[src/rtl/run_sequencer_pkg.sv]
// Purpose: shared state encoding and default sizing for the run sequencer.
// Latency: n/a (types and constants only).
// Backpressure: n/a.
package run_sequencer_pkg;

    typedef enum logic [2:0] {
        S_IDLE   = 3'd0,
        S_RUN    = 3'd1,
        S_GAP    = 3'd2,
        S_FINISH = 3'd3,
        S_FAULT  = 3'd4
    } state_t;

    localparam int DEF_ITER_W  = 16;
    localparam int DEF_CNT_W   = 32;
    localparam int DEF_TIMEOUT = 1024;

endpackage

[src/rtl/run_sequencer_sat_counter.sv]
// Purpose: up-counter that sticks at all-ones instead of wrapping.
// Latency: count updates one cycle after i_inc; clear has priority over inc.
// Backpressure: none; i_inc is ignored once saturated.
// Ports: i_clk, i_rst (sync, active-high), i_clr, i_inc -> o_count, o_sat.
module sat_counter #(
    parameter int W = 8
) (
    input  logic         i_clk,
    input  logic         i_rst,
    input  logic         i_clr,
    input  logic         i_inc,
    output logic [W-1:0] o_count,
    output logic         o_sat
);

    logic [W-1:0] r_count;

    assign o_count = r_count;
    assign o_sat   = &r_count;

    always_ff @(posedge i_clk) begin
        if (i_rst || i_clr) begin
            r_count <= '0;
        end else if (i_inc && !o_sat) begin
            r_count <= r_count + 1'b1;
        end
    end

endmodule

[src/rtl/run_sequencer.sv]
// Purpose: accepts a batch from the host (4-phase req/ack) and starts the datapath once per iteration.
// Latency: dp_start rises 1 cycle after acceptance; host_ack rises 1 cycle after the final dp_done.
// Backpressure: waits on dp_done each iteration; a per-iteration watchdog aborts to FAULT.
// Ports: i_clock, i_reset (sync, active-high); host side i_host_req, i_host_iterations,
//        o_host_ack, o_busy, o_timeout, o_total_cycles; datapath side o_dp_start, i_dp_done.
module run_sequencer
    import run_sequencer_pkg::*;
#(
    parameter int ITER_W  = DEF_ITER_W,
    parameter int CNT_W   = DEF_CNT_W,
    parameter int TIMEOUT = DEF_TIMEOUT
) (
    input  logic              i_clock,
    input  logic              i_reset,
    input  logic              i_host_req,
    input  logic [ITER_W-1:0] i_host_iterations,
    output logic              o_host_ack,
    output logic              o_busy,
    output logic              o_timeout,
    output logic [CNT_W-1:0]  o_total_cycles,
    output logic              o_dp_start,
    input  logic              i_dp_done
);

    // Watchdog only needs to reach TIMEOUT-1.
    localparam int                WD_W    = (TIMEOUT > 2) ? $clog2(TIMEOUT) : 1;
    localparam logic [WD_W-1:0]   WD_LAST = WD_W'(TIMEOUT - 1);

    state_t            r_state;
    logic [ITER_W-1:0] r_remaining;
    logic              r_timeout;

    logic              w_accept;
    logic              w_tot_inc;
    logic              w_wd_clr;
    logic              w_wd_inc;
    logic [WD_W-1:0]   w_wd_count;
    logic              w_wd_sat;
    logic              w_wd_expired;
    logic              w_tot_sat;

    assign w_accept  = (r_state == S_IDLE) && i_host_req;
    assign w_tot_inc = (r_state == S_RUN) || (r_state == S_GAP);
    assign w_wd_inc  = (r_state == S_RUN);
    // A completed iteration restarts the watchdog for the next one.
    assign w_wd_clr  = w_accept || ((r_state == S_RUN) && i_dp_done);
    // Saturation can only coincide with or follow WD_LAST; it is a backstop.
    assign w_wd_expired = (w_wd_count == WD_LAST) || w_wd_sat;

    sat_counter #(.W(CNT_W)) u_total (
        .i_clk   (i_clock),
        .i_rst   (i_reset),
        .i_clr   (w_accept),
        .i_inc   (w_tot_inc),
        .o_count (o_total_cycles),
        .o_sat   (w_tot_sat)
    );

    sat_counter #(.W(WD_W)) u_watchdog (
        .i_clk   (i_clock),
        .i_rst   (i_reset),
        .i_clr   (w_wd_clr),
        .i_inc   (w_wd_inc),
        .o_count (w_wd_count),
        .o_sat   (w_wd_sat)
    );

    always_ff @(posedge i_clock) begin
        if (i_reset) begin
            r_state     <= S_IDLE;
            r_remaining <= '0;
            r_timeout   <= 1'b0;
        end else begin
            case (r_state)
                S_IDLE: begin
                    if (i_host_req) begin
                        r_remaining <= i_host_iterations;
                        r_timeout   <= 1'b0;
                        r_state     <= (i_host_iterations == '0) ? S_FINISH : S_RUN;
                    end
                end
                S_RUN: begin
                    if (i_dp_done) begin
                        if (r_remaining == ITER_W'(1)) begin
                            r_state <= S_FINISH;
                        end else begin
                            r_remaining <= r_remaining - 1'b1;
                            r_state     <= S_GAP;
                        end
                    end else if (w_wd_expired) begin
                        r_timeout <= 1'b1;
                        r_state   <= S_FAULT;
                    end
                end
                // One low cycle so every iteration sees a fresh start edge.
                S_GAP: r_state <= S_RUN;
                S_FINISH, S_FAULT: begin
                    if (!i_host_req) begin
                        r_state <= S_IDLE;
                    end
                end
                default: r_state <= S_IDLE;
            endcase
        end
    end

    // Outputs decode the registered state only; dp_done never reaches dp_start.
    assign o_dp_start = (r_state == S_RUN);
    assign o_busy     = (r_state == S_RUN) || (r_state == S_GAP);
    assign o_host_ack = (r_state == S_FINISH) || (r_state == S_FAULT);
    assign o_timeout  = r_timeout;

endmodule
[config.mk]
export PLATFORM = ihp-sg13g2
export DESIGN_NAME = run_sequencer
export DESIGN_NICKNAME = d
export VERILOG_FILES = /design/src/rtl/run_sequencer_pkg.sv /design/src/rtl/run_sequencer_sat_counter.sv /design/src/rtl/run_sequencer.sv
export SDC_FILE = /design/constraint.sdc
export NUM_CORES = 1
export LEC_CHECK = 0
export ABC_CLOCK_PERIOD_IN_PS = 1700
export BUFFER_PORTS_ARGS = -buffer_cell sg13g2_buf_2
export CAP_MARGIN = 40
export CORE_MARGIN = 17
export CORE_UTILIZATION = 53
export CTS_CLUSTER_DIAMETER = 200
export DETAILED_ROUTE_END_ITERATION = 16
export PLACE_DENSITY = 0.78
export SLEW_MARGIN = 30
export SYNTH_ARGS = -nofsm -noshare
export SYNTH_HDL_FRONTEND = slang
export SYNTH_HIERARCHICAL = 1
export SYNTH_SLANG_ARGS = --single-unit
[constraint.sdc]
create_clock -name i_clock -period 1.7 [get_ports i_clock]
set_input_delay 0.17 -clock i_clock [delete_from_list [all_inputs] [get_ports i_clock]]
set_output_delay 0.17 -clock i_clock [all_outputs]
set_load 0.05 [all_outputs]
==> impl_metrics.csv, run 1 <==
group,metric,value,unit
sta,drv_fanout,1,
cts,insertion_delay,0.34,ns
cts,cts_tree,"done",
sta,final_max_slew_viol_count,0,
yosys,yosysUniqueCellTypes,41,
die,pin_count,56,
sta,rsz0062_at_grt,"false",
placement,numPortBuffers,55,
finish,fin_nets,619,
power_and_ir_drop,p_leak,291,nW
yosys,ys_warn_count,5,
finish,mostFrequentLayoutCells,"tiehi (62), buf_2 (61), dfrbpq_1 (60), o21ai_1 (49), a21oi_1 (41)",
routing,wl_metal4,703,um
sta,finalCriticalPeriod,1.56,ns
global_routing,grt_pass1_wl,23300,um
die,std_cell_rows,29,
placement,preCtsSetupSlack,0.173,ns
sta,finalSetupViolations,0,
cts,clk_pin_slew_worst_paths,0.03,ns
routing,wl_metal2,7310,um
yosys,syn_avg_cell_area,15.5,sq um
die,well_tap_count,0,
worst_hold_path,min_to,"r_remaining[0]$_SDFFE_PP0P_",
finish,nFillCells,639,
yosys,synthCells,451,
sta,tightest_slew,0.272,ns
finish,antennaDiodeCount,0,
global_routing,grt_overflow,0,
routing,num_vias,3822,
routing,drt_iter0_drc,345,
die,die_x,149,um
die,die_h,149,um
cts,cts_buffers,17,
sta,layout_worst_path_cycle_share,0.918,
finish,syn2layout_area_growth,21.5,%
die,die_area,22200,sq um
die,start_util,0.558,
worst_hold_path,hp-start,"i_host_iterations[0]",
global_routing,grt_max_degree,17,
sta,finalHoldViolCount,0,
sta,slew_headroom,0.891,
die,core_region_area,12500,sq um
placement,place_congestion,0.492,
critical_path,regToRegSetupSlack,0.21,ns
sta,fin_setup_tns,0,ns
routing,viasPerCell,6.25,
sta,fmax,641,MHz
finish,layout_commonest_cell,"tiehi",
critical_path,worstPathRequired,1.53,ns
critical_path,crit-reg2reg-capture,"u_total/o_count[19]$_SDFFE_PP0P_",
cts,cts.sinks,62,
routing,drcViolationCount,0,
critical_path,end_kind,"primary output",
sta,fin_ws,0.139,ns
sta,skew,0.0128,ns
finish,drive_gt1_frac,0.172,
critical_path,cp.arrival,1.39,ns
yosys,syn-cell-area,6990,sq um
yosys,yosysSeqAreaShare,0.434,
routing,dr.pass1.iters,4,
worst_hold_path,hold_path_depth,3,
run_status,failed_checks,"fanout limit",
global_routing,gr-usage-all-layers,0.0914,
critical_path,r2r_start,"r_state[0]$_SDFFE_PP0P_",
routing,wl_metal3,6160,um
global_routing,antenna_found_initial,0,
cts,cts-root-buf,"buf_4",
critical_path,crit_type,"reg2out",
finish,design_area,8500,sq um
routing,wl_per_cell,23.2,um
cts,htreeDepth,4,
power_and_ir_drop,peakVddDrop,8.54,mV
worst_hold_path,hold_path.class,"in2reg",
global_routing,grt_pass1_vias,3760,
finish,layout.area.seq,3040,sq um
routing,wl,14200,um
critical_path,worstSetupStartpointType,"flip-flop",
critical_path,crit_fanout,8,
flow_run,maxCapViolCount,0,
power_and_ir_drop,power.density,438,nW/um^2
cts,cts_buffer_depth,2,
yosys,ys_ff_latch,62,
sta,worst_hold_slack,0.0775,ns
finish,multiInputGateArea,3580,sq um
placement,dp_hpwl,10900,um
placement,placed_cell_area,7970,sq um
run_status,status,"finished with violations",
critical_path,r2r_cells,8,
routing,top_layer,"Metal5",
routing,drtAntennaViolNets,0,
power breakdown:
| part | total [mW] | internal (mW) | switching, mW |
|---|---|---|---|
| sequential | 2.08 | 2.04 | 0.0384 |
| clock | 1.24 | 0.797 | 0.444 |
| combinational | 0.400 | 0.154 | 0.246 |
flip-flops by register name, indices dropped and copies added, names as in the netlist:
register / cells
o_timeout: 1
r_remaining: 16
r_state: 3
u_total/o_count: 32
u_watchdog/o_count: 10
worst max-delay path by stage:
stage                             from                               end  slack, ns  depth (start not counted)
2_1_floorplan  r_state[1]$_SDFFE_PP0P_  u_total/o_count[26]$_SDFFE_PP0P_      -0.01                          8
3_3_place_gp   r_state[0]$_SDFFE_PP0P_      r_remaining[10]$_SDFFE_PP0P_       0.25                          7
3_5_place_dp   r_state[0]$_SDFFE_PP0P_  u_total/o_count[19]$_SDFFE_PP0P_       0.17                          8
4_1_cts        r_state[0]$_SDFFE_PP0P_                        o_dp_start       0.03                          7
5_1_grt        r_state[0]$_SDFFE_PP0P_                        o_dp_start       0.06                          7
6_report       r_state[0]$_SDFFE_PP0P_                        o_dp_start       0.14                          7
synth_stat cells:
master | number | area [sq um]
and3_1 | 5 | 63.5
inv_1 | 22 | 120
tiehi | 3 | 21.8
nor4_2 | 5 | 109
buf_1 | 9 | 65.3
nor2b_2 | 1 | 12.7
nor2_1 | 33 | 240
nand3b_1 | 7 | 88.9
a221oi_1 | 7 | 102
inv_4 | 1 | 10.9
nand4_1 | 20 | 218
and4_1 | 9 | 131
nand2b_2 | 1 | 14.5
or4_1 | 7 | 102
and4_2 | 3 | 49.0
buf_8 | 2 | 47.2
or3_1 | 17 | 216
mux2_2 | 1 | 20.0
nor3_2 | 6 | 98.0
nand2_2 | 1 | 10.9
nor3_1 | 18 | 163
nand2b_1 | 8 | 72.6
o21ai_1 | 49 | 445
dfrbpq_1 | 62 | 3040
dlygate4sd2_1 | 1 | 14.5
nor4_1 | 11 | 120
a21oi_1 | 41 | 372
nor2_2 | 2 | 21.8
buf_4 | 2 | 29.0
or2_1 | 9 | 81.6
a21o_1 | 4 | 50.8
nor2b_1 | 6 | 54.4
nand3_1 | 23 | 209
buf_2 | 4 | 36.3
inv_16 | 1 | 34.5
a22oi_1 | 6 | 65.1
and3_2 | 1 | 12.7
mux2_1 | 6 | 109
and2_1 | 12 | 109
nand2_1 | 20 | 145
xnor2_1 | 5 | 72.6
per-layer routing:
metal	vias to the layer above	GRT usage
Metal1	1957	-
Metal4	4	0.00229
Metal3	136	0.140
Metal5	-	0
Metal2	1725	0.234
metrics by stage:
step	cells	power, mW	utilization
after floorplan	510	2.38	-
after global placement	578	2.48	0.636
after detailed placement	578	2.48	0.636
after CTS	612	3.74	0.678
after global routing	612	3.88	0.679
final	612	3.72	0.679
cells by family (layout without fill, tap and decap cells):
kind of cell           after synthesis  after routing  synth area share
AND/OR/NAND/NOR                    225            225             0.335
AO/OA/AOI/OAI                      107            107             0.148
flip-flops                          62             62             0.434
buffers and inverters               42            144            0.0511
multiplexers                         7              7            0.0184
XOR/XNOR                             5              5            0.0104
other                                3             62           0.00311
area by class of cell:
| type | instances | share of cell area |
|---|---|---|
| Clock inverter | 2 | 0.00128 |
| Inverter | 24 | 0.0194 |
| Timing Repair Buffer | 88 | 0.0901 |
| Sequential cell | 62 | 0.358 |
| Clock buffer | 30 | 0.0572 |
| Multi-Input combinational cell | 344 | 0.421 |
| Tie cell | 62 | 0.0529 |
what timing repair did:
action / CTS / global route
endpoints found under the hold margin: 1 / 0
setup buffers: 1 / 0
gates resized for setup: 0 / 2
pin swaps: 0 / 0
endpoints found under the setup margin: 1 / 1
hold buffers: 1 / 0
worst max-delay path, stage by stage (launching register included):
cell      delay (ns)
dfrbpq_2        0.23
nor2b_2         0.15
nand2b_1        0.08
buf_4           0.11
inv_16          0.03
buf_1           0.15
buf_2           0.15
buf_2           0.16
Power figures use the tool's default switching activity.
==> run 2, diff against run 1 <==
--- a/config.mk
+++ b/config.mk
@@ -8,11 +8,13 @@
 export ABC_CLOCK_PERIOD_IN_PS = 1700
 export BUFFER_PORTS_ARGS = -buffer_cell sg13g2_buf_2
 export CAP_MARGIN = 40
+export CORE_ASPECT_RATIO = 1.4
 export CORE_MARGIN = 17
 export CORE_UTILIZATION = 53
 export CTS_CLUSTER_DIAMETER = 200
 export DETAILED_ROUTE_END_ITERATION = 16
 export PLACE_DENSITY = 0.78
+export SKIP_LAST_GASP = 1
 export SLEW_MARGIN = 30
 export SYNTH_ARGS = -nofsm -noshare
 export SYNTH_HDL_FRONTEND = slang
==> run 2 against run 1 <==
The run still ends with fanout limit unresolved. Utilization down 1.0 points. Critical path type unchanged. Design area up 0.36%. Die area up 0.50%. Sequential share of layout area down 0.13 points. Sequential cell count unchanged. Critical endpoint unchanged. Worst setup slack worse by 0.0039 ns.
==> impl_metrics.csv, run 2 (synthesis results as in run 1) <==
group,metric,value,unit
sta,final_max_slew_viol_count,0,
sta,finalCriticalPeriod,1.57,ns
cts,insertion_delay,0.34,ns
critical_path,end_kind,"primary output",
global_routing,grt_max_degree,17,
critical_path,crit_fanout,7,
sta,rsz0062_at_grt,"false",
global_routing,grt_pass1_wl,23200,um
finish,antennaDiodeCount,0,
sta,layout_worst_path_cycle_share,0.921,
power_and_ir_drop,pwr-share-comb,0.107,
finish,drive_gt1_frac,0.163,
placement,dp_hpwl,10700,um
die,core_region_area,12800,sq um
cts,clk_pin_slew_worst_paths,0.03,ns
global_routing,grt_pass1_vias,3688,
die,die_area,22300,sq um
routing,wl_per_cell,22.3,um
sta,tightest_slew,0.284,ns
routing,drt_iter0_drc,323,
routing,wl,13800,um
sta,fmax,639,MHz
routing,num_vias,3808,
cts,cts_tree,"done",
finish,largest_reg_flops,32,
cts,htreeDepth,4,
power_and_ir_drop,p_switching,0.737,mW
power_and_ir_drop,sw_frac_of_total,0.198,
placement,placed_cell_area,8010,sq um
run_status,status,"finished with violations",
cts,cts_buffers,17,
sta,finalSetupViolations,0,
routing,drtAntennaViolNets,0,
run_status,failed_checks,"fanout limit",
die,std_cell_rows,35,
power_and_ir_drop,peakVddDrop,3.08,mV
routing,wl_metal2,7860,um
global_routing,antenna_found_initial,0,
power_and_ir_drop,power_frac_seq,0.557,
critical_path,cp.arrival,1.40,ns
global_routing,grt_overflow,0,
placement,numPortBuffers,55,
finish,design_area,8530,sq um
power_and_ir_drop,p_int,2.99,mW
cts,post-cts-setup-buffer-count,0,
sta,slew_headroom,0.887,
routing,wl_metal4,663,um
routing,drcViolationCount,0,
worst_hold_path,hold_path.class,"in2reg",
die,start_util,0.548,
critical_path,worstSetupStartpointType,"flip-flop",
die,pin_count,56,
power_and_ir_drop,p_leak,305,nW
critical_path,worstPathRequired,1.53,ns
die,well_tap_count,0,
die,die_h,170,um
routing,wl_metal3,5280,um
power_and_ir_drop,p_total,3.73,mW
routing,dr.pass1.iters,4,
flow_run,maxCapViolCount,0,
sta,skew,0.0110,ns
sta,finalHoldViolCount,0,
die,die_x,131,um
power_and_ir_drop,power.density,437,nW/um^2
cts,cts_buffer_depth,2,
finish,syn2layout_area_growth,22.0,%
cts,cts.sinks,62,
routing,viasPerCell,6.16,
finish,fin_nets,625,
placement,place_congestion,0.486,
finish,layout_commonest_cell,"tiehi",
sta,drv_fanout,1,
finish,mostFrequentLayoutCells,"tiehi (62), dfrbpq_1 (60), buf_2 (58), o21ai_1 (49), buf_1 (48)",
power_and_ir_drop,p_clk_frac,0.336,
cts,cts-root-buf,"buf_4",
global_routing,gr-usage-all-layers,0.0905,
critical_path,crit_type,"reg2out",
## run 2: changes by cell type in the layout (fill, tap and decap cells not counted)
cell,before,now
buf_2,61,58
buf_4,2,1
buf_1,38,48
## run 2: worst max-delay path, stage by stage, from the launching register on
cell and delay, ns:
dfrbpq_2 0.23, nor2b_2 0.15, nand2b_1 0.08, buf_2 0.14
inv_16 0.04, buf_2 0.12, buf_2 0.14, buf_2 0.16
## run 2: path summary, 6_finish.rpt
check / start / end / slack [ns] / cells past startpoint
setup / recovery: r_state[0]$_SDFFE_PP0P_ / o_dp_start / 0.13 / 7
hold / removal: i_host_req / r_state[1]$_SDFFE_PP0P_ / 0.08 / 3
setup reg to reg: u_total/o_count[8]$_SDFFE_PP0P_ / u_total/o_count[29]$_SDFFE_PP0P_ / 0.16 / 6
hold reg to reg: o_timeout$_SDFFE_PP0P_ / o_timeout$_SDFFE_PP0P_ / 0.29 / 2
## run 2: metal layers
metal / track usage / vias to the layer above / part of all wire
Metal1: - / 1971 / -
Metal2: 0.263 / 1714 / 0.57
Metal3: 0.118 / 121 / 0.38
Metal4: 0.00193 / 2 / 0.048
Metal5: 0 / - / 0.000072
## run 2: power groups by stage
stage          logic, mW  clock network [mW]  registers (mW)
2_1_floorplan      0.285                   0            2.09
3_3_place_gp       0.382                   0            2.09
3_5_place_dp       0.389                   0            2.10
4_1_cts            0.394                1.27            2.08
5_1_grt            0.444                1.35            2.08
6_report           0.399                1.25            2.08
## run 2: repair_timing
item | CTS | global route
hold buffers | 1 | 0
resized for setup | 0 | 2
endpoints found under the setup margin | 0 | 1
endpoints found under the hold margin | 1 | 0
## run 2: cell type report
class                      instances  area (sq um)
sequential                        62          3040
fill                             656          4230
clock buffer                      30           486
multi-input combinational        344          3580
clock inverter                     2          10.9
timing repair buffer              94           797
tie                               62           450
inverter                          24           165
## run 2: stage by stage
| stage | setup slack [ns] | hold WS [ns] | TNS, ns | std cells | util |
|---|---|---|---|---|---|
| floorplan | -0.0144 | 0.270 | -0.0144 | 510 | - |
| global placement | 0.232 | 0.282 | 0 | 585 | 0.628 |
| detailed placement | 0.191 | 0.283 | 0 | 585 | 0.628 |
| CTS | 0.0237 | 0.0603 | 0 | 618 | 0.668 |
| global route | 0.0347 | 0.0660 | 0 | 618 | 0.668 |
| finish | 0.135 | 0.0757 | 0 | 618 | 0.668 |
==> run 3, diff against run 2 <==
==> constraint.sdc (replaced) <==
create_clock -name i_clock -period 1.7 [get_ports i_clock]
set_input_delay 0.17 -clock i_clock [delete_from_list [all_inputs] [get_ports i_clock]]
set_output_delay 0.17 -clock i_clock [all_outputs]
set_load 0.02 [all_outputs]
==> run 3 against run 2 <==
The flow still finishes with violations (fanout limit). Worst hold slack lost 0.0063 ns. Design area decreased by 1.5%. Clock skew fell by 0.0073 ns. Critical path depth did not move. Register-to-register slack about the same. Critical endpoint is now u_total/o_count[26]$_SDFFE_PP0P_. Highest routed layer unchanged.
==> impl_metrics.csv, run 3 (synthesis results as in run 1) <==
group,metric,value,unit
run_status,status,"finished with violations",
run_status,failed_checks,"fanout limit",
cts,insertion_delay,0.33,ns
sta,finalSetupViolations,0,
cts,cts_buffers,17,
finish,antennaDiodeCount,0,
die,core_region_area,12800,sq um
critical_path,worstPathRequired,1.91,ns
critical_path,crit_type,"reg2reg",
critical_path,cp.arrival,1.75,ns
placement,preCtsSetupSlack,0.190,ns
placement,dp_hpwl,10600,um
routing,wl_per_cell,22.6,um
power_and_ir_drop,peakVddDrop,5.40,mV
critical_path,crit_fanout,7,
critical_path,r2r_start,"r_state[0]$_SDFFE_PP0P_",
cts,cts-root-buf,"buf_4",
sta,slew_headroom,0.840,
die,pin_count,56,
routing,drtAntennaViolNets,0,
critical_path,regToRegSetupSlack,0.16,ns
cts,cts_hold_buf,0,
die,std_cell_rows,35,
sta,final_max_slew_viol_count,0,
finish,syn2layout_area_growth,20.1,%
sta,finalCriticalPeriod,1.54,ns
routing,drt_iter0_drc,295,
global_routing,grt_max_degree,17,
die,die_x,131,um
placement,place_congestion,0.498,
sta,tightest_slew,0.402,ns
finish,mostFrequentLayoutCells,"dfrbpq_1 (62), tiehi (62), buf_2 (55), o21ai_1 (49), a21oi_1 (41)",
worst_hold_path,hp-start,"i_host_req",
critical_path,slowest_delay,0.29,ns
sta,fin_setup_tns,0,ns
power_and_ir_drop,power.density,428,nW/um^2
routing,drcViolationCount,0,
cts,cts.sinks,62,
cts,htreeDepth,4,
flow_run,maxCapViolCount,0,
critical_path,crit_path_cell_trace,"xnor2_1, nor2_2, nand4_1, or2_1, nor4_2, nand3_1, mux2_1",
die,die_area,22300,sq um
die,die_h,170,um
sta,fin_ws,0.164,ns
cts,cts_buffer_depth,2,
critical_path,end_kind,"flip-flop",
cts,cts_tree,"done",
global_routing,gr-usage-all-layers,0.0874,
sta,layout_worst_path_cycle_share,0.904,
sta,drv_fanout,1,
global_routing,grt_pass1_vias,3638,
global_routing,antenna_found_initial,0,
routing,viasPerCell,6.40,
worst_hold_path,hold_path.class,"in2reg",
sta,rsz0062_at_grt,"false",
critical_path,worstSetupStartpointType,"flip-flop",
critical_path,cp_slowest_cell,"nor4_2",
power_and_ir_drop,p_leak,317,nW
sta,fmax,651,MHz
die,well_tap_count,0,
global_routing,grt_overflow,0,
critical_path,crit_start,"r_state[0]$_SDFFE_PP0P_",
routing,wl,13600,um
routing,num_vias,3852,
finish,largest_reg_flops,32,
routing,dr.pass1.iters,5,
global_routing,grt_pass1_wl,22300,um
sta,finalHoldViolCount,0,
sta,skew,0.00375,ns
finish,fin_nets,622,
cts,clk_pin_slew_worst_paths,0.03,ns
die,start_util,0.548,
finish,drive_gt1_frac,0.161,
placement,numPortBuffers,55,
run 3: changes by cell type in the layout (fill, tap and decap cells not counted), sizes merged:
cell         delta
dlygate4sd3     -1
buf            -15
run 3: stage by stage:
step / utilization / instances / hold slack [ns] / power [mW] / cell area (sq um)
after global routing: 0.658 / 602 / 0.0550 / 3.72 / 8400
after global placement: 0.626 / 583 / 0.291 / 2.47 / 7990
after detailed placement: 0.626 / 583 / 0.301 / 2.48 / 7990
after floorplan: - / 510 / 0.270 / 2.37 / 7430
after CTS: 0.658 / 602 / 0.0566 / 3.61 / 8400
final: 0.658 / 602 / 0.0694 / 3.59 / 8400
run 3: where the power goes:
| group | internal (mW) | switching, mW | total (mW) |
|---|---|---|---|
| Combinational | 0.154 | 0.237 | 0.391 |
| Sequential | 2.04 | 0.0376 | 2.08 |
| Clock | 0.711 | 0.413 | 1.12 |
run 3: worst paths after layout:
| kind | to | cells past startpoint |
|---|---|---|
| worst max-delay path | u_total/o_count[26]$_SDFFE_PP0P_ | 7 |
| worst min-delay path | r_state[1]$_SDFFE_PP0P_ | 3 |
| worst max register to register | u_total/o_count[26]$_SDFFE_PP0P_ | 7 |
| worst min register to register | r_remaining[15]$_SDFFE_PP0P_ | 2 |
run 3: layer usage:
layer,up-vias,global-route usage,wire length [um]
Metal5,-,0,23
Metal4,4,0.00150,764
Metal3,160,0.119,5300
Metal2,1737,0.247,7520
Metal1,1951,-,-
run 3: cell type report:
class,count,area (sq um)
Clock buffer,17,392
Inverter,24,165
Timing Repair Buffer,91,760
Tie cell,62,450
Clock inverter,2,10.9
Sequential cell,62,3040
Multi-Input combinational cell,344,3590
Fill cell,626,4360
run 3: worst max-delay path: cells and delay by family, from the launching register on:
kind	cells	cell delay, ns
DFF	1	0.24
xor gates and xnor gates	1	0.13
muxes	1	0.16
and+or+nand+nor	5	0.89
run 3: repair_timing:
action	4_1_cts	5_1_grt
gates resized for setup	0	1
setup buffers	0	0
setup endpoints to repair	0	1
endpoints found under the hold margin	0	0
